$ cat src/rtl/axicb_mst_switch_rd_if.sv
// Read-path bundle between up to four master-side switches and one slave port.
// The slave modport is the switch's view; the master modport is the surrounding fabric's view.
interface axicb_mst_switch_rd_if #(
   parameter int unsigned MST_NB = 4,
   parameter int unsigned ARCH_W = 8,
   parameter int unsigned RCH_W  = 8
);
   logic [MST_NB-1:0]        i_arvalid;
   logic [MST_NB-1:0]        i_arready;
   logic [MST_NB*ARCH_W-1:0] i_arch;
   logic [MST_NB-1:0]        i_rvalid;
   logic [MST_NB-1:0]        i_rready;
   logic [MST_NB-1:0]        i_rlast;
   logic [RCH_W-1:0]         i_rch;
   logic                     o_arvalid;
   logic                     o_arready;
   logic [ARCH_W-1:0]        o_arch;
   logic                     o_rvalid;
   logic                     o_rready;
   logic                     o_rlast;
   logic [RCH_W-1:0]         o_rch;
   logic                     o_rid_err;

   modport slave (
      input  i_arvalid, i_arch, i_rready, o_arready, o_rvalid, o_rlast, o_rch,
      output i_arready, i_rvalid, i_rlast, i_rch, o_arvalid, o_arch, o_rready, o_rid_err
   );

   modport master (
      output i_arvalid, i_arch, i_rready, o_arready, o_rvalid, o_rlast, o_rch,
      input  i_arready, i_rvalid, i_rlast, i_rch, o_arvalid, o_arch, o_rready, o_rid_err
   );
endinterface

$ cat src/rtl/axicb_mst_switch_rd.sv
// Slave-side read switch: round-robin AR arbitration over up to four masters with
// per-master outstanding-read caps, and RID-decoded routing of R beats back to the owner.
module axicb_mst_switch_rd #(
   parameter int unsigned         AXI_ADDR_W      = 8,
   parameter int unsigned         AXI_ID_W        = 8,
   parameter int unsigned         MST_NB          = 4,
   parameter int unsigned         MST_OSTDREQ_NUM = 4,
   parameter logic [AXI_ID_W-1:0] MST0_ID_MASK    = AXI_ID_W'('h10),
   parameter logic [AXI_ID_W-1:0] MST1_ID_MASK    = AXI_ID_W'('h20),
   parameter logic [AXI_ID_W-1:0] MST2_ID_MASK    = AXI_ID_W'('h40),
   parameter logic [AXI_ID_W-1:0] MST3_ID_MASK    = AXI_ID_W'('h80),
   parameter int unsigned         ARCH_W          = 8,
   parameter int unsigned         RCH_W           = 8
) (
   input  logic                 aclk,
   input  logic                 srst,
   axicb_mst_switch_rd_if.slave bus
);

   localparam int unsigned IDX_W = 2;
   localparam int unsigned CNT_W = 8;
   localparam logic [CNT_W-1:0]    OSTD_MAX = CNT_W'(MST_OSTDREQ_NUM);
   localparam logic [AXI_ID_W-1:0] ID_MASK [4] = '{MST0_ID_MASK, MST1_ID_MASK,
                                                   MST2_ID_MASK, MST3_ID_MASK};

   if (MST_NB < 1 || MST_NB > 4 || AXI_ADDR_W > ARCH_W || AXI_ID_W > RCH_W) begin : g_cfg_err
      $error("axicb_mst_switch_rd: unsupported parameter set");
   end

   typedef enum logic {IDLE, LOCKED} state_t;

   state_t             state_q, state_d;
   logic [IDX_W-1:0]   ptr_q;
   logic [IDX_W-1:0]   grant_q, grant_d;
   logic [CNT_W-1:0]   ostd_q [MST_NB];
   logic               rid_err_q;

   logic [MST_NB-1:0]  eligible;
   logic [IDX_W-1:0]   rr_idx;
   logic [IDX_W-1:0]   arb_idx;
   logic               arb_hit;
   logic [IDX_W-1:0]   gnt;
   logic               arvalid_c;
   logic               ar_hs;
   logic [MST_NB-1:0]  arready_c;
   logic [AXI_ID_W-1:0] rid;
   logic [MST_NB-1:0]  sel;
   logic               r_match;
   logic               rready_c;
   logic               r_hs;
   logic [MST_NB-1:0]  ostd_inc;
   logic [MST_NB-1:0]  ostd_dec;

   // A master is only considered while it has room for another outstanding read
   always_comb begin
      eligible = '0;
      for (int m = 0; m < MST_NB; m++) begin
         eligible[m] = bus.i_arvalid[m] && (ostd_q[m] < OSTD_MAX);
      end
   end

   // Round-robin pick: first eligible master at or after ptr, circularly
   always_comb begin
      arb_idx = ptr_q;
      arb_hit = 1'b0;
      rr_idx  = '0;
      for (int i = 0; i < MST_NB; i++) begin
         rr_idx = IDX_W'((32'(ptr_q) + 32'(i)) % MST_NB);
         if (!arb_hit && eligible[rr_idx]) begin
            arb_idx = rr_idx;
            arb_hit = 1'b1;
         end
      end
   end

   // Arbiter FSM: once o_arvalid is shown without ready, the grant is frozen
   always_comb begin
      state_d   = state_q;
      grant_d   = grant_q;
      gnt       = arb_idx;
      arvalid_c = arb_hit;
      case (state_q)
         IDLE: begin
            if (arb_hit && !bus.o_arready) begin
               state_d = LOCKED;
               grant_d = arb_idx;
            end
         end
         LOCKED: begin
            gnt       = grant_q;
            arvalid_c = 1'b1;
            if (bus.o_arready) begin
               state_d = IDLE;
            end
         end
         default: state_d = IDLE;
      endcase
   end

   assign ar_hs = arvalid_c && bus.o_arready;

   always_comb begin
      arready_c      = '0;
      arready_c[gnt] = ar_hs;
   end

   assign bus.i_arready = arready_c;
   assign bus.o_arvalid = arvalid_c;
   assign bus.o_arch    = bus.i_arch[32'(gnt)*ARCH_W +: ARCH_W];

   // R owner decode: lowest master whose mask bits are all set in RID
   assign rid = bus.o_rch[AXI_ID_W-1:0];

   always_comb begin
      sel     = '0;
      r_match = 1'b0;
      for (int m = 0; m < MST_NB; m++) begin
         if (!r_match && ((rid & ID_MASK[m]) == ID_MASK[m])) begin
            sel[m]  = 1'b1;
            r_match = 1'b1;
         end
      end
   end

   // Unmatched beats are sunk so the slave never stalls on a stray RID
   assign rready_c      = r_match ? |(bus.i_rready & sel) : bus.o_rvalid;
   assign r_hs          = bus.o_rvalid && rready_c;
   assign bus.o_rready  = rready_c;
   assign bus.i_rvalid  = {MST_NB{bus.o_rvalid}} & sel;
   assign bus.i_rlast   = {MST_NB{bus.o_rlast}} & sel;
   assign bus.i_rch     = bus.o_rch;
   assign bus.o_rid_err = rid_err_q;

   always_comb begin
      ostd_inc = '0;
      ostd_dec = '0;
      for (int m = 0; m < MST_NB; m++) begin
         ostd_inc[m] = ar_hs && (gnt == IDX_W'(m));
         ostd_dec[m] = r_hs && bus.o_rlast && sel[m];
      end
   end

   always_ff @(posedge aclk) begin
      if (srst) begin
         state_q   <= IDLE;
         ptr_q     <= '0;
         grant_q   <= '0;
         rid_err_q <= 1'b0;
         for (int m = 0; m < MST_NB; m++) begin
            ostd_q[m] <= '0;
         end
      end else begin
         state_q   <= state_d;
         grant_q   <= grant_d;
         rid_err_q <= r_hs && !r_match;
         if (ar_hs) begin
            ptr_q <= (32'(gnt) == MST_NB - 1) ? '0 : gnt + IDX_W'(1);
         end
         // Simultaneous issue and retire for one master cancel out
         for (int m = 0; m < MST_NB; m++) begin
            if (ostd_inc[m] && !ostd_dec[m] && (ostd_q[m] != '1)) begin
               ostd_q[m] <= ostd_q[m] + CNT_W'(1);
            end else if (ostd_dec[m] && !ostd_inc[m] && (ostd_q[m] != '0)) begin
               ostd_q[m] <= ostd_q[m] - CNT_W'(1);
            end
         end
      end
   end

endmodule

$ cat src/flat_wrapper.sv
// flat-port wrapper written by rule: the top's interface ports become plain ports
module axicb_mst_switch_rd_flat 
#(
   parameter int unsigned         AXI_ADDR_W      = 8,
   parameter int unsigned         AXI_ID_W        = 8,
   parameter int unsigned         MST_NB          = 4,
   parameter int unsigned         MST_OSTDREQ_NUM = 4,
   parameter logic [AXI_ID_W-1:0] MST0_ID_MASK    = AXI_ID_W'('h10),
   parameter logic [AXI_ID_W-1:0] MST1_ID_MASK    = AXI_ID_W'('h20),
   parameter logic [AXI_ID_W-1:0] MST2_ID_MASK    = AXI_ID_W'('h40),
   parameter logic [AXI_ID_W-1:0] MST3_ID_MASK    = AXI_ID_W'('h80),
   parameter int unsigned         ARCH_W          = 8,
   parameter int unsigned         RCH_W           = 8
)
  (aclk, srst, bus_i_arvalid, bus_i_arch, bus_i_rready, bus_o_arready, bus_o_rvalid, bus_o_rlast, bus_o_rch, bus_i_arready, bus_i_rvalid, bus_i_rlast, bus_i_rch, bus_o_arvalid, bus_o_arch, bus_o_rready, bus_o_rid_err);
  axicb_mst_switch_rd_if #(.MST_NB(MST_NB), .ARCH_W(ARCH_W), .RCH_W(RCH_W)) bus_i ();
  input  logic aclk;
  input  logic srst;
  input wire logic [$bits(bus_i.i_arvalid)-1:0] bus_i_arvalid;
  input wire logic [$bits(bus_i.i_arch)-1:0] bus_i_arch;
  input wire logic [$bits(bus_i.i_rready)-1:0] bus_i_rready;
  input wire logic [$bits(bus_i.o_arready)-1:0] bus_o_arready;
  input wire logic [$bits(bus_i.o_rvalid)-1:0] bus_o_rvalid;
  input wire logic [$bits(bus_i.o_rlast)-1:0] bus_o_rlast;
  input wire logic [$bits(bus_i.o_rch)-1:0] bus_o_rch;
  output wire logic [$bits(bus_i.i_arready)-1:0] bus_i_arready;
  output wire logic [$bits(bus_i.i_rvalid)-1:0] bus_i_rvalid;
  output wire logic [$bits(bus_i.i_rlast)-1:0] bus_i_rlast;
  output wire logic [$bits(bus_i.i_rch)-1:0] bus_i_rch;
  output wire logic [$bits(bus_i.o_arvalid)-1:0] bus_o_arvalid;
  output wire logic [$bits(bus_i.o_arch)-1:0] bus_o_arch;
  output wire logic [$bits(bus_i.o_rready)-1:0] bus_o_rready;
  output wire logic [$bits(bus_i.o_rid_err)-1:0] bus_o_rid_err;
  assign bus_i.i_arvalid = bus_i_arvalid;
  assign bus_i.i_arch = bus_i_arch;
  assign bus_i.i_rready = bus_i_rready;
  assign bus_i.o_arready = bus_o_arready;
  assign bus_i.o_rvalid = bus_o_rvalid;
  assign bus_i.o_rlast = bus_o_rlast;
  assign bus_i.o_rch = bus_o_rch;
  assign bus_i_arready = bus_i.i_arready;
  assign bus_i_rvalid = bus_i.i_rvalid;
  assign bus_i_rlast = bus_i.i_rlast;
  assign bus_i_rch = bus_i.i_rch;
  assign bus_o_arvalid = bus_i.o_arvalid;
  assign bus_o_arch = bus_i.o_arch;
  assign bus_o_rready = bus_i.o_rready;
  assign bus_o_rid_err = bus_i.o_rid_err;
  axicb_mst_switch_rd #(.AXI_ADDR_W(AXI_ADDR_W), .AXI_ID_W(AXI_ID_W), .MST_NB(MST_NB), .MST_OSTDREQ_NUM(MST_OSTDREQ_NUM), .MST0_ID_MASK(MST0_ID_MASK), .MST1_ID_MASK(MST1_ID_MASK), .MST2_ID_MASK(MST2_ID_MASK), .MST3_ID_MASK(MST3_ID_MASK), .ARCH_W(ARCH_W), .RCH_W(RCH_W)) u_core (.aclk(aclk), .srst(srst), .bus(bus_i));
endmodule
$ cat config.mk
export PLATFORM = ihp-sg13g2
export DESIGN_NAME = axicb_mst_switch_rd_flat
export DESIGN_NICKNAME = d
export VERILOG_FILES = /design/src/rtl/axicb_mst_switch_rd_if.sv /design/src/rtl/axicb_mst_switch_rd.sv /design/src/flat_wrapper.sv
export SDC_FILE = /design/constraint.sdc
export NUM_CORES = 1
export LEC_CHECK = 0
export BUFFER_PORTS_ARGS = -buffer_cell sg13g2_buf_2
export CORE_AREA = 18 18 121 124
export DETAILED_ROUTE_END_ITERATION = 6
export DIE_AREA = 0 0 139 142
export PLACE_DENSITY = 0.8
export SETUP_SLACK_MARGIN = 0.5
export SLEW_MARGIN = 15
export SYNTH_ARGS = -nofsm -noshare
export SYNTH_HDL_FRONTEND = slang
export SYNTH_SLANG_ARGS = --single-unit
export TNS_END_PERCENT = 100
$ cat constraint.sdc
create_clock -name aclk -period 4.7 [get_ports aclk]
set_input_delay 1.41 -clock aclk [delete_from_list [all_inputs] [get_ports aclk]]
set_output_delay 1.41 -clock aclk [all_outputs]
set_load 0.05 [all_outputs]
======== Yosys cells after proc, flatten, opt, wreduce, memory -nomap -nowiden ========
Memories as Yosys holds them, arrays and structs flattened.
Index checks and enable logic that the tools add are counted.
word-level totals
  bits of input ports ..................... 53
  bits in registers ....................... 6
  logic and storage cells ................. 180
  output and inout bits ................... 31
  memories ................................ 1
  RAM bits ................................ 32
cells by class
  bitwise operators ....................... 13
  reduce and logical (&&, ||, !) cells .... 63
  shift-type cells ........................ 1
  add/sub/neg operators ................... 12
  eq/ne operators ......................... 7
  order comparisons ....................... 10
  mux-type cells .......................... 69
memory list
  memory         words  bits a word  read ports  clocked after Yosys merged registers in  write ports  RTL line                   text
  u_core.ostd_q  4      8            4           0                                        4            axicb_mst_switch_rd.sv:35  logic [CNT_W-1:0] ostd_q [MST_NB];
operators by type and width
  operator               number
  $mux W8                8
  $mux W1                50
  $logic_and A1 B1 Y1    40
  $add A8 B1 Y8 const B  4
  $lt A8 B3 Y1 const B   4
  $ne A8 B8 Y1 const B   4
  $reduce_bool A8 Y1     4
  $shiftx A32 B6 Y8      1
  $sub A8 B1 Y8 const B  4
  $and A4 B4 Y4          4
  $logic_not A1 Y1       16
  $lt A2 B3 Y1 const B   5
  $mux W2                5
  $bmux W1 S2            4
  $or A1 B1 Y1           8
  $add A2 B1 Y2 const B  2
  $add A2 B2 Y2 const B  2
  $eq A2 B2 Y1 const B   2
  $reduce_or A4 Y1       1
  $demux W1 S2           1
  $eq A2 B1 Y1 const B   1
  $ge A2 B1 Y1 const B   1
  $logic_not A2 Y1       1
  $pmux W1 S2            1
  2 further kinds        2

======== Depth between registers and ports, before layout ========
Gate-level depths: netlist of the first run.
  word-level depth ........................ 25
  depth in mapped cells ................... 14
  gate-level depth less buffers ........... 10

======== Worst setup path before layout of the first run ========
No wires, ideal clock.
  kind .................................... input-to-output
  start ................................... input bus_i_arvalid[2]
  end ..................................... output bus_o_arch[1]
  stages .................................. 8
  path slack .............................. 0.616 ns
  required time ........................... 3.290 ns
  buffers on the path ..................... 2
  arrival time ............................ 2.674 ns
  cell sequence ........................... nand3_1 -> buf_2 -> nand3_1 -> a22oi_1 -> and2_1 -> mux2_1 -> buf_1 -> mux4_1
on the way
  word-level cells in the longest chain between the ends .. 15
RTL lines
  element                        RTL line                    text
  start, declared                flat_wrapper.sv:19          input wire logic [$bits(bus_i.i_arvalid)-1:0] bus_i_arvalid;
  $logic_and A1 B1 Y1 *          axicb_mst_switch_rd.sv:58   eligible[m] = bus.i_arvalid[m] && (ostd_q[m] < OSTD_MAX);
  $bmux W1 S2                    axicb_mst_switch_rd.sv:69   if (!arb_hit && eligible[rr_idx]) begin
  $mux W1 (not written as such)  axicb_mst_switch_rd.sv:69
  $mux W1                        axicb_mst_switch_rd.sv:69
  $logic_not A1 Y1               axicb_mst_switch_rd.sv:69
  $logic_and A1 B1 Y1            axicb_mst_switch_rd.sv:69
  $mux W1                        axicb_mst_switch_rd.sv:69
  $logic_not A1 Y1               axicb_mst_switch_rd.sv:69
  $logic_and A1 B1 Y1            axicb_mst_switch_rd.sv:69
  $mux W1                        axicb_mst_switch_rd.sv:69
  $logic_not A1 Y1               axicb_mst_switch_rd.sv:69
  $logic_and A1 B1 Y1            axicb_mst_switch_rd.sv:69
  $mux W2 *                      axicb_mst_switch_rd.sv:69
  $mux W2 *                      axicb_mst_switch_rd.sv:82   case (state_q)
  $shiftx A32 B6 Y8 *            axicb_mst_switch_rd.sv:109  assign bus.o_arch = bus.i_arch[32'(gnt)*ARCH_W +: ARCH_W];
  end, declared                  flat_wrapper.sv:31          output wire logic [$bits(bus_i.o_arch)-1:0] bus_o_arch;
Every way passes the cells marked *; elsewhere a longest branch is shown, timed or not. The select of a mux whose other input is x is not followed.

======== Final worst setup path of the first run ========
  start ................................... input bus_i_arvalid[2]
  end ..................................... output bus_o_arch[5]
The elaborated chain is that of the path after synthesis.

==> metrics, run 1 <==
Overflow after GRT 0; Compound-Gate Fraction of Synth Area between 10% and 20%; commonest cells after routing, fill and taps aside buf_2, dfrbpq_1, tiehi; top post-synthesis cells by area dfrbpq_1, mux4_1, nor2_1, mux2_1, o21ai_1; flops & latches, synth 38; CP arrival 2.73 ns; reg2reg start u_core.ostd_q[2][4]; xor and xnor area share after synthesis between 1 and 1.5%; Vias roughly 3.2k; most frequent CP cell buf_2; syn_area_per_cell 13.9 µm²; clock net sink count 38; pwr dens 128 mW/mm²; post-synth top area share 32.6%; # setup viols final 0; number of port buffers 75; Final Net Count around 570; share of layout cells above drive strength 1 about 19%; Reg clk slew, reported paths around 0.04 ns; Clock H-tree levels 3; Residual DRC 0; Metal3 routed WL 5.08 mm; RSZ-0062 raised after global routing false; die footprint around 0.02 mm²; Worst path slowest cell mux2_2; CP Buf/Inv Count 3; FP Rows 27; max-fanout violation count 0; worst hold path endpoint u_core.ptr_q[0]; CP Max Fanout 6; fmax 242 MHz; Synth area leader dfrbpq_1; Core ar. 0.0105 mm²; Slew HR 85.5%; fin crit period 4.14 ns; worst reg2reg endpoint u_core.ostd_q[3][1]; DR WL/cell 22.7 µm; setup TNS 0 ns; CTS Buf Count 9; final hold viol count 0; final std cells w/o fill between 500 and 600; vias per cell 6.08; Metal2 WL between 6 and 7 mm; crit-path cells buf_2, nand3_1, o21ai_1, a22oi_1, and2_1, mux2_2, buf_2, mux4_1, buf_2; Worst-Margin Slew ~0.36 ns; max_cap viols 0; placer congestion estimate 0.584; GRT Util Overall 8.33%; Cells after Synth 410; first-pass GRT wire length 18.6 mm; multiplexer area fraction after synthesis 9.78%; Synthesis Warnings 1; placed cells 499; filler cell count 582; TritonCTS clock tree built; cts hold-fix bufs 0; FF+latch area 0.00186 mm²; Hold Crit Depth 2; Initial Utilization between 50 and 60%; Final period util 88.1%; Worst Clk Skew about 0.0075 ns; Hold WS 0.303 ns; Clock Latency Late Sink about 0.24 ns; most used flip-flop cell after synthesis dfrbpq_1; Metal4 wire length 438 µm; Post-DP HPWL 9.51 mm; antenna violations before repair 0; Antenna Nets Post-Route 0; DRT iter0 DRCs 175; status completed; Post-Synthesis Cell Area around 0.0057 mm²; area grow syn2layout 16.8%; class of the worst hold path reg -> reg; Seq/Total Area, Yosys about 33%; Netlist cell types 36; Worst setup SP type input port; slack of the worst reg-to-reg path 2.17 ns; post-synthesis simple-gate area fraction between 30% and 40%; WP data required 3.29 ns; Die X 139 µm; Worst path depth 9; commonest non-fill, non-tap cell in the layout buf_2; CP endpoint kind output pin; crit-path max cell delay 0.21 ns; Top delay family on crit path buffers and inverters; Max Slew Vio Count 0; I/O pin cnt 84; Multi-input gate area 0.00344 mm²; largest net degree at the start of global routing 9; clock root buffer buf_4; WS Path Type in -> out; P_leak 0.265 µW; final design utilization 63.7%; Die Y 142 µm; HP Start u_core.ptr_q[0]; DR pass1 iterations 4; Reg2Reg Depth 15; vias in the first global route 2973; main combinational cell family by area after synthesis simple AND/OR/NAND/NOR gates; routed wire length roughly 12 mm; Max clock buf depth 2; tap cells 0; Peak VDD IR 1300 µV; Antenna Cells 0
## timing repair
| action | CTS | global route |
|---|---|---|
| setup buffers | 0 | 8 |
| cloned | 0 | 0 |
| pin swaps | 0 | 2 |
| setup endpoints to repair | 7 | 8 |
| resized for setup | 2 | 1 |
## layout make-up
class                   instances  share of cell area (%)
clock buffers                   9                    1.96
clock inverters                 2                   0.163
inverters                      20                    1.63
multi-input cells             315                    51.5
flip-flops and latches         38                    27.9
tie cells                      38                    4.13
repair buffers                 96                    12.7
## worst max path at each step
stage | from | slack [ns] | end
after global placement | bus_i_arvalid[2] | 0.41 | bus_o_arch[4]
after global routing | bus_i_arvalid[0] | 0.47 | bus_o_arch[5]
final | bus_i_arvalid[2] | 0.56 | bus_o_arch[5]
after floorplan | bus_i_arvalid[2] | 0.62 | bus_o_arch[1]
after CTS | bus_i_arvalid[1] | 0.53 | bus_o_arch[5]
after detailed placement | bus_i_arvalid[2] | 0.33 | bus_o_arch[7]
## per-stage QoR
| step | total power (µW) | cell area [µm²] | setup slack [ns] |
|---|---|---|---|
| finish | 855 | 6680 | 0.561 |
| global route | 892 | 6680 | 0.472 |
| CTS | 848 | 6600 | 0.534 |
| detailed placement | 697 | 6460 | 0.332 |
| global placement | 692 | 6460 | 0.413 |
| floorplan | 650 | 5990 | 0.616 |
## registers in the layout, indices dropped and copies added, names as in the netlist
signal	cells
u_core.state_q	1
u_core.grant_q	2
u_core.ptr_q	2
u_core.bus.o_rid_err	1
u_core.ostd_q	32
## where the power goes
| part | total, µW | internal [µW] | switching [µW] |
|---|---|---|---|
| sequential | 468 | 457 | 10.9 |
| clock | 152 | 71.5 | 80.4 |
| combinational | 234 | 97.1 | 137 |
## cells in the mapped netlist, types with 3 or more instances
| cell | n |
|---|---|
| a21oi_2 | 3 |
| nor2_1 | 37 |
| nor4_2 | 5 |
| a221oi_1 | 10 |
| nand4_1 | 7 |
| or2_1 | 7 |
| a21o_1 | 13 |
| o21ai_1 | 27 |
| buf_1 | 26 |
| or3_1 | 4 |
| dfrbpq_1 | 38 |
| inv_1 | 20 |
| nand2b_1 | 9 |
| nand3b_1 | 4 |
| a21oi_1 | 22 |
| and3_1 | 9 |
| mux4_1 | 8 |
| buf_2 | 7 |
| nor2b_1 | 9 |
| nor4_1 | 3 |
| nor3_1 | 20 |
| nand2_1 | 30 |
| a22oi_1 | 11 |
| xnor2_1 | 3 |
| and2_1 | 25 |
| mux2_1 | 14 |
| nand3_1 | 26 |
## logic make-up (layout without fill, tap and decap cells)
group / after synthesis / in the layout
simple gates: 202 / 202
compound gates: 86 / 86
buf+inv: 56 / 127
flops: 38 / 38
mux: 22 / 22
xor+xnor: 5 / 5
other cells: 1 / 38
## worst min-delay path, cell delays in order, from the launching register on
cell and delay, ns:
dfrbpq_1 0.19, a21oi_1 0.05, nor3_1 0.03
## metal layers
layer | up-vias | share of wire (%) | GRT usage, %
Metal5 | - | 0 | 0
Metal4 | 0 | 3.7 | 0.243
Metal3 | 87 | 43 | 12.6
Metal2 | 1396 | 53 | 21.8
Metal1 | 1668 | - | -
Power figures use the tool's default switching activity.
==> run 2: changes to the inputs <==
--- a/config.mk
+++ b/config.mk
@@ -10,6 +10,7 @@
 export DETAILED_ROUTE_END_ITERATION = 6
 export DIE_AREA = 0 0 139 142
 export PLACE_DENSITY = 0.8
+export RECOVER_POWER = 25
 export SETUP_SLACK_MARGIN = 0.5
 export SLEW_MARGIN = 15
 export SYNTH_ARGS = -nofsm -noshare
==> run 2 against run 1 <==
First-iteration DRC count fell by 5.1%. Critical endpoint is now bus_o_arch[2]. Count of clock-buffer cells in the layout did not move. Critical path depth rose by 1. Global-route usage did not move. Utilization fell by 0.33 points. Fmax fell by 1.8%. Via count fell by 0.13%. Final cell count did not move. Die area did not move. Sequential power barely moved.
==> metrics, run 2 (synthesized netlist as in run 1, its figures left out) <==
Reg clk slew, reported paths 0.04 ns (about the same); Max clock buf depth 2 (unchanged); Residual DRC 0 (unchanged); placed cells 499 (unchanged); number of port buffers 75 (unchanged); class of the worst hold path reg -> reg; WP data required 3.29 ns (about the same); fin crit period 4.22 ns (+0.0776 ns); fmax 237 MHz (-1.8%); GRT Util Overall 8.33% (unchanged); vias per cell 6.08 (-0.13%); Peak VDD IR 1300 µV (about the same); largest net degree at the start of global routing 9 (unchanged); CTS Buf Count 9 (unchanged); first-pass GRT wire length 18.6 mm (unchanged); P_leak 0.266 µW (+0.35%); largest register by flop count u_core.ostd_q; Post-DP HPWL 9.51 mm (unchanged); DRT iter0 DRCs 166 (-5.1%); Worst Clk Skew 0.00743 ns (-0.0000724 ns); placer congestion estimate 0.584 (unchanged); clock root buffer buf_4; RSZ-0062 raised after global routing false; TritonCTS clock tree built; DR pass1 iterations 4 (unchanged); tap cells 0 (unchanged); share of layout cells above drive strength 1 18.3% (-1.2 points); Vias 3147 (-0.13%); Overflow after GRT 0 (unchanged); Die Y 142 µm (unchanged); status completed; CP arrival 2.81 ns (+0.08 ns); total chip power 849 µW (-0.62%); CP endpoint kind output pin; Top Registers u_core.ostd_q (32), u_core.grant_q (2), u_core.ptr_q (2); WS Path Type in -> out; Antenna Nets Post-Route 0 (unchanged); # setup viols final 0 (unchanged); max-fanout violation count 0 (unchanged); Clock Latency Late Sink 0.23 ns (about the same); Core ar. 0.0105 mm² (unchanged); max_cap viols 0 (unchanged); vias in the first global route 2973 (unchanged); pwr dens 128 mW/mm² (-0.10%); FF+latch area 0.00186 mm² (unchanged); Antenna Cells 0 (unchanged); commonest cells after routing, fill and taps aside buf_2, dfrbpq_1, tiehi; dpl ws 0.332 ns (unchanged); worst setup margin 0.484 ns (-0.0776 ns); die footprint 0.0197 mm² (unchanged); cts hold-fix bufs 0 (unchanged); Max Slew Vio Count 0 (unchanged); I/O pin cnt 84 (unchanged); Die X 139 µm (unchanged); Worst setup SP type input port; FP Rows 27 (unchanged); routed wire length 11.8 mm (about the same); Final period util 89.7% (+1.7 points); setup TNS 0 ns (unchanged); commonest non-fill, non-tap cell in the layout buf_2; final hold viol count 0 (unchanged); final std cells w/o fill 518 (unchanged); antenna violations before repair 0 (unchanged); Initial Utilization 54.5% (unchanged); Final Net Count 571 (unchanged); Clock H-tree levels 3 (unchanged); Hold WS 0.302 ns (-0.000388 ns); area grow syn2layout 16.2%; DR WL/cell 22.7 µm (about the same); clock net sink count 38 (unchanged); filler cell count 586 (+0.69%); Slew HR 83.7% (-1.8 points); Worst-Margin Slew 0.408 ns (+0.0456 ns); CP Max Fanout 6 (unchanged); Largest register FFs 32 (unchanged); Multi-input gate area 0.00343 mm² (-0.37%)
run 2: changes by cell type in the layout (fill, tap and decap cells not counted):
cell / previous run / this run
buf_1: 19 / 23
buf_2: 76 / 73
a21oi_1: 22 / 23
a21oi_2: 3 / 2
buf_8: 1 / 0
nor3_1: 20 / 21
nor3_2: 2 / 1
run 2: final timing paths:
| check | startpoint | to | slack [ns] | depth (start not counted) |
|---|---|---|---|---|
| max | bus_i_arvalid[2] | bus_o_arch[2] | 0.48 | 10 |
| min | u_core.ptr_q[0] | u_core.ptr_q[0] | 0.30 | 2 |
| max reg2reg | u_core.ostd_q[2][4] | u_core.ostd_q[3][1] | 2.04 | 15 |
| min reg2reg | u_core.ptr_q[0] | u_core.ptr_q[0] | 0.30 | 2 |
run 2: repair_timing:
item	4_1_cts	5_1_grt
endpoints found under the setup margin	7	8
gates resized for setup	2	1
cloned	0	0
setup buffers	0	8
pin swaps	0	2
run 2: layer usage:
metal	routed length [µm]	track usage (%)	vias up
Metal5	52	0	-
Metal1	-	-	1665
Metal2	6290	21.8	1387
Metal4	440	0.243	5
Metal3	5000	12.6	90
run 2: final cells by class:
class                           instances  share of cell area (%)
Multi-Input combinational cell        315                    51.6
Sequential cell                        38                    28.0
Timing Repair Buffer                   96                    12.5
Tie cell                               38                    4.15
Clock buffer                            9                    1.97
Inverter                               20                    1.64
Clock inverter                          2                   0.164
run 2: where the power goes:
group | internal (µW) | total, µW | switching (µW)
Sequential | 457 | 468 | 10.8
Clock | 71.5 | 150 | 78.4
Combinational | 94.5 | 231 | 137
run 2: per-stage QoR:
stage / instance area, µm² / util, %
2_1_floorplan: 5990 / -
3_3_place_gp: 6460 / 61.6
3_5_place_dp: 6460 / 61.6
4_1_cts: 6600 / 63.0
5_1_grt: 6640 / 63.4
6_report: 6640 / 63.4
run 2: worst max-delay path: stages:
cell      delay, ns
buf_1          0.06
nand3_1        0.19
buf_1          0.12
o21ai_1        0.15
a221oi_1       0.15
nor2_2         0.08
buf_1          0.20
buf_1          0.15
mux4_1         0.14
buf_2          0.14
==> run 3: changes to the inputs <==
--- a/config.mk
+++ b/config.mk
@@ -9,8 +9,10 @@
 export CORE_AREA = 18 18 121 124
 export DETAILED_ROUTE_END_ITERATION = 6
 export DIE_AREA = 0 0 139 142
+export HOLD_SLACK_MARGIN = 0.03
 export PLACE_DENSITY = 0.8
 export RECOVER_POWER = 25
+export REMOVE_ABC_BUFFERS = 1
 export SETUP_SLACK_MARGIN = 0.5
 export SLEW_MARGIN = 15
 export SYNTH_ARGS = -nofsm -noshare
==> run 3 against run 2 <==
Clock power is essentially flat. Critical path depth shrank 1. Fmax grew 3.5%. Via count grew 1.2%. Sequential power is essentially flat. Non-clock buffer count shrank 4. Final area shrank 0.19%. Sequential cell count is the same. First-iteration DRC count grew 27%. Sequential share of layout area grew 0.054 points.
==> metrics, run 3 (synthesized netlist as in run 1, its figures left out) <==
status completed; clock root buffer buf_4; pwr dens 128 mW/mm² (about the same); Top Registers u_core.ostd_q (32), u_core.grant_q (2), u_core.ptr_q (2); CTS Buf Count 9 (unchanged); Worst setup SP type input port; Residual DRC 0 (unchanged); Reg clk slew, reported paths 0.04 ns (about the same); Max Slew Vio Count 0 (unchanged); RSZ-0062 raised after global routing true; Die X 139 µm (unchanged); # setup viols final 0 (unchanged); Hold Crit Depth 2 (unchanged); Worst-Margin Slew 0.502 ns (+0.0941 ns); number of port buffers 75 (unchanged); Clock H-tree levels 3 (unchanged); Final period util 86.7% (-3.0 points); dpl ws 0.415 ns (+0.0825 ns); Post-DP HPWL 9.73 mm (+2.3%); fmax 245 MHz (+3.5%); final hold viol count 0 (unchanged); Largest register FFs 32 (unchanged); DR pass1 iterations 4 (unchanged); Die Y 142 µm (unchanged); I/O pin cnt 84 (unchanged); Antenna Cells 0 (unchanged); Final Net Count 567 (-0.70%); placer congestion estimate 0.561 (-3.9%); worst setup margin 0.624 ns (+0.141 ns); Antenna Nets Post-Route 0 (unchanged); Multi-input gate area 0.00343 mm² (about the same); routed wire length 12.0 mm (+2.0%); Metal4 wire length 763 µm (+73%); vias per cell 6.19 (+2.0%); fin crit period 4.08 ns (-0.141 ns); TritonCTS clock tree built; share of layout cells above drive strength 1 18.9% (+0.53 points); vias in the first global route 3079 (+3.6%); WS Path Type in -> out; largest net degree at the start of global routing 9 (unchanged); class of the worst hold path reg -> reg; largest register by flop count u_core.ostd_q; Slew HR 80.0% (-3.8 points); CP arrival 2.67 ns (-0.14 ns); commonest non-fill, non-tap cell in the layout buf_2; Vias 3184 (+1.2%); Worst Clk Skew 0.00774 ns (+0.000305 ns); Reg2Reg Depth 11 (-4); Overflow after GRT 0 (unchanged); cts hold-fix bufs 0 (unchanged); CP Max Fanout 5 (-1); filler cell count 592 (+1.0%); area grow syn2layout 16.0%; P_leak 0.266 µW (+0.23%); commonest cells after routing, fill and taps aside buf_2, dfrbpq_1, tiehi; max_cap viols 0 (unchanged); FP Rows 27 (unchanged); Metal3 routed WL 5.08 mm (+1.6%); Peak VDD IR 1940 µV (+49%); first-pass GRT wire length 19.2 mm (+3.1%); DRT iter0 DRCs 211 (+27%); DR WL/cell 23.4 µm (+2.7%); Core ar. 0.0105 mm² (unchanged); clock net sink count 38 (unchanged); Initial Utilization 54.5% (unchanged); CP endpoint kind output pin; Metal2 WL 6.13 mm (-2.5%); FF+latch area 0.00186 mm² (unchanged); GRT Util Overall 8.58% (+0.25 points); Max clock buf depth 2 (unchanged); die footprint 0.0197 mm² (unchanged); WP data required 3.29 ns (about the same); Clock Latency Late Sink 0.23 ns (about the same); antenna violations before repair 0 (unchanged); setup TNS 0 ns (unchanged); tap cells 0 (unchanged); max-fanout violation count 0 (unchanged)
==> run 3: changes by cell type in the layout (fill, tap and decap cells not counted) <==
cell    delta
or2_2      +1
nor2_1     +1
buf_1      -6
nor2_2     -1
or2_1      -1
buf_8      +1
buf_2      +1
==> run 3: final timing paths <==
kind | startpoint | end | slack [ns]
setup reg to reg | u_core.ostd_q[2][4] | u_core.ostd_q[0][3] | 2.33
setup / recovery | bus_i_arvalid[0] | bus_o_arch[5] | 0.62
hold / removal | u_core.ptr_q[0] | u_core.ptr_q[0] | 0.32
hold reg to reg | u_core.ptr_q[0] | u_core.ptr_q[0] | 0.32
==> run 3: critical path: stages <==
cell and delay (ns):
buf_2 0.06, nand3_1 0.14, o21ai_1 0.19, nand2_1 0.13
and2_1 0.13, mux2_2 0.20, buf_2 0.14, mux4_1 0.12
buf_2 0.15
==> run 3: routing by layer <==
metal | global-route usage (%) | up-vias | share of wire [%]
Metal5 | 0 | - | 0.32
Metal1 | - | 1648 | -
Metal4 | 0.291 | 3 | 6.4
Metal2 | 23.5 | 1419 | 51
Metal3 | 12.2 | 114 | 42
==> run 3: final cells by class <==
cell class | count | area share [%]
clock inverters | 2 | 0.164
clock buffers | 9 | 1.97
flip-flops and latches | 38 | 28.1
inverters | 20 | 1.64
tie cells | 38 | 4.16
multi-input cells | 315 | 51.7
repair buffers | 92 | 12.3
==> run 3: stage by stage <==
step                power, µW  std cells  hold slack, ns  utilization [%]  cell area, µm²
floorplan                 630        411           0.274                -            5680
global placement          692        498           0.297             61.5            6450
detailed placement        699        498           0.309             61.5            6450
CTS                       849        511           0.320             63.0            6610
global route              889        514           0.340             63.3            6630
finish                    848        514           0.324             63.3            6630
==> run 3: what timing repair did <==
action / 4_1_cts / 5_1_grt
setup buffers: 2 / 3
pin swaps: 0 / 2
cloned: 0 / 0
gates resized for setup: 2 / 2
hold endpoints to repair: 0 / 0
endpoints found under the setup margin: 6 / 6
==> run 3: power by group <==
group / internal [µW] / switching [µW]
registers: 458 / 11.6
logic: 95.8 / 137
clock network: 71.4 / 75.2
total: 625 / 223
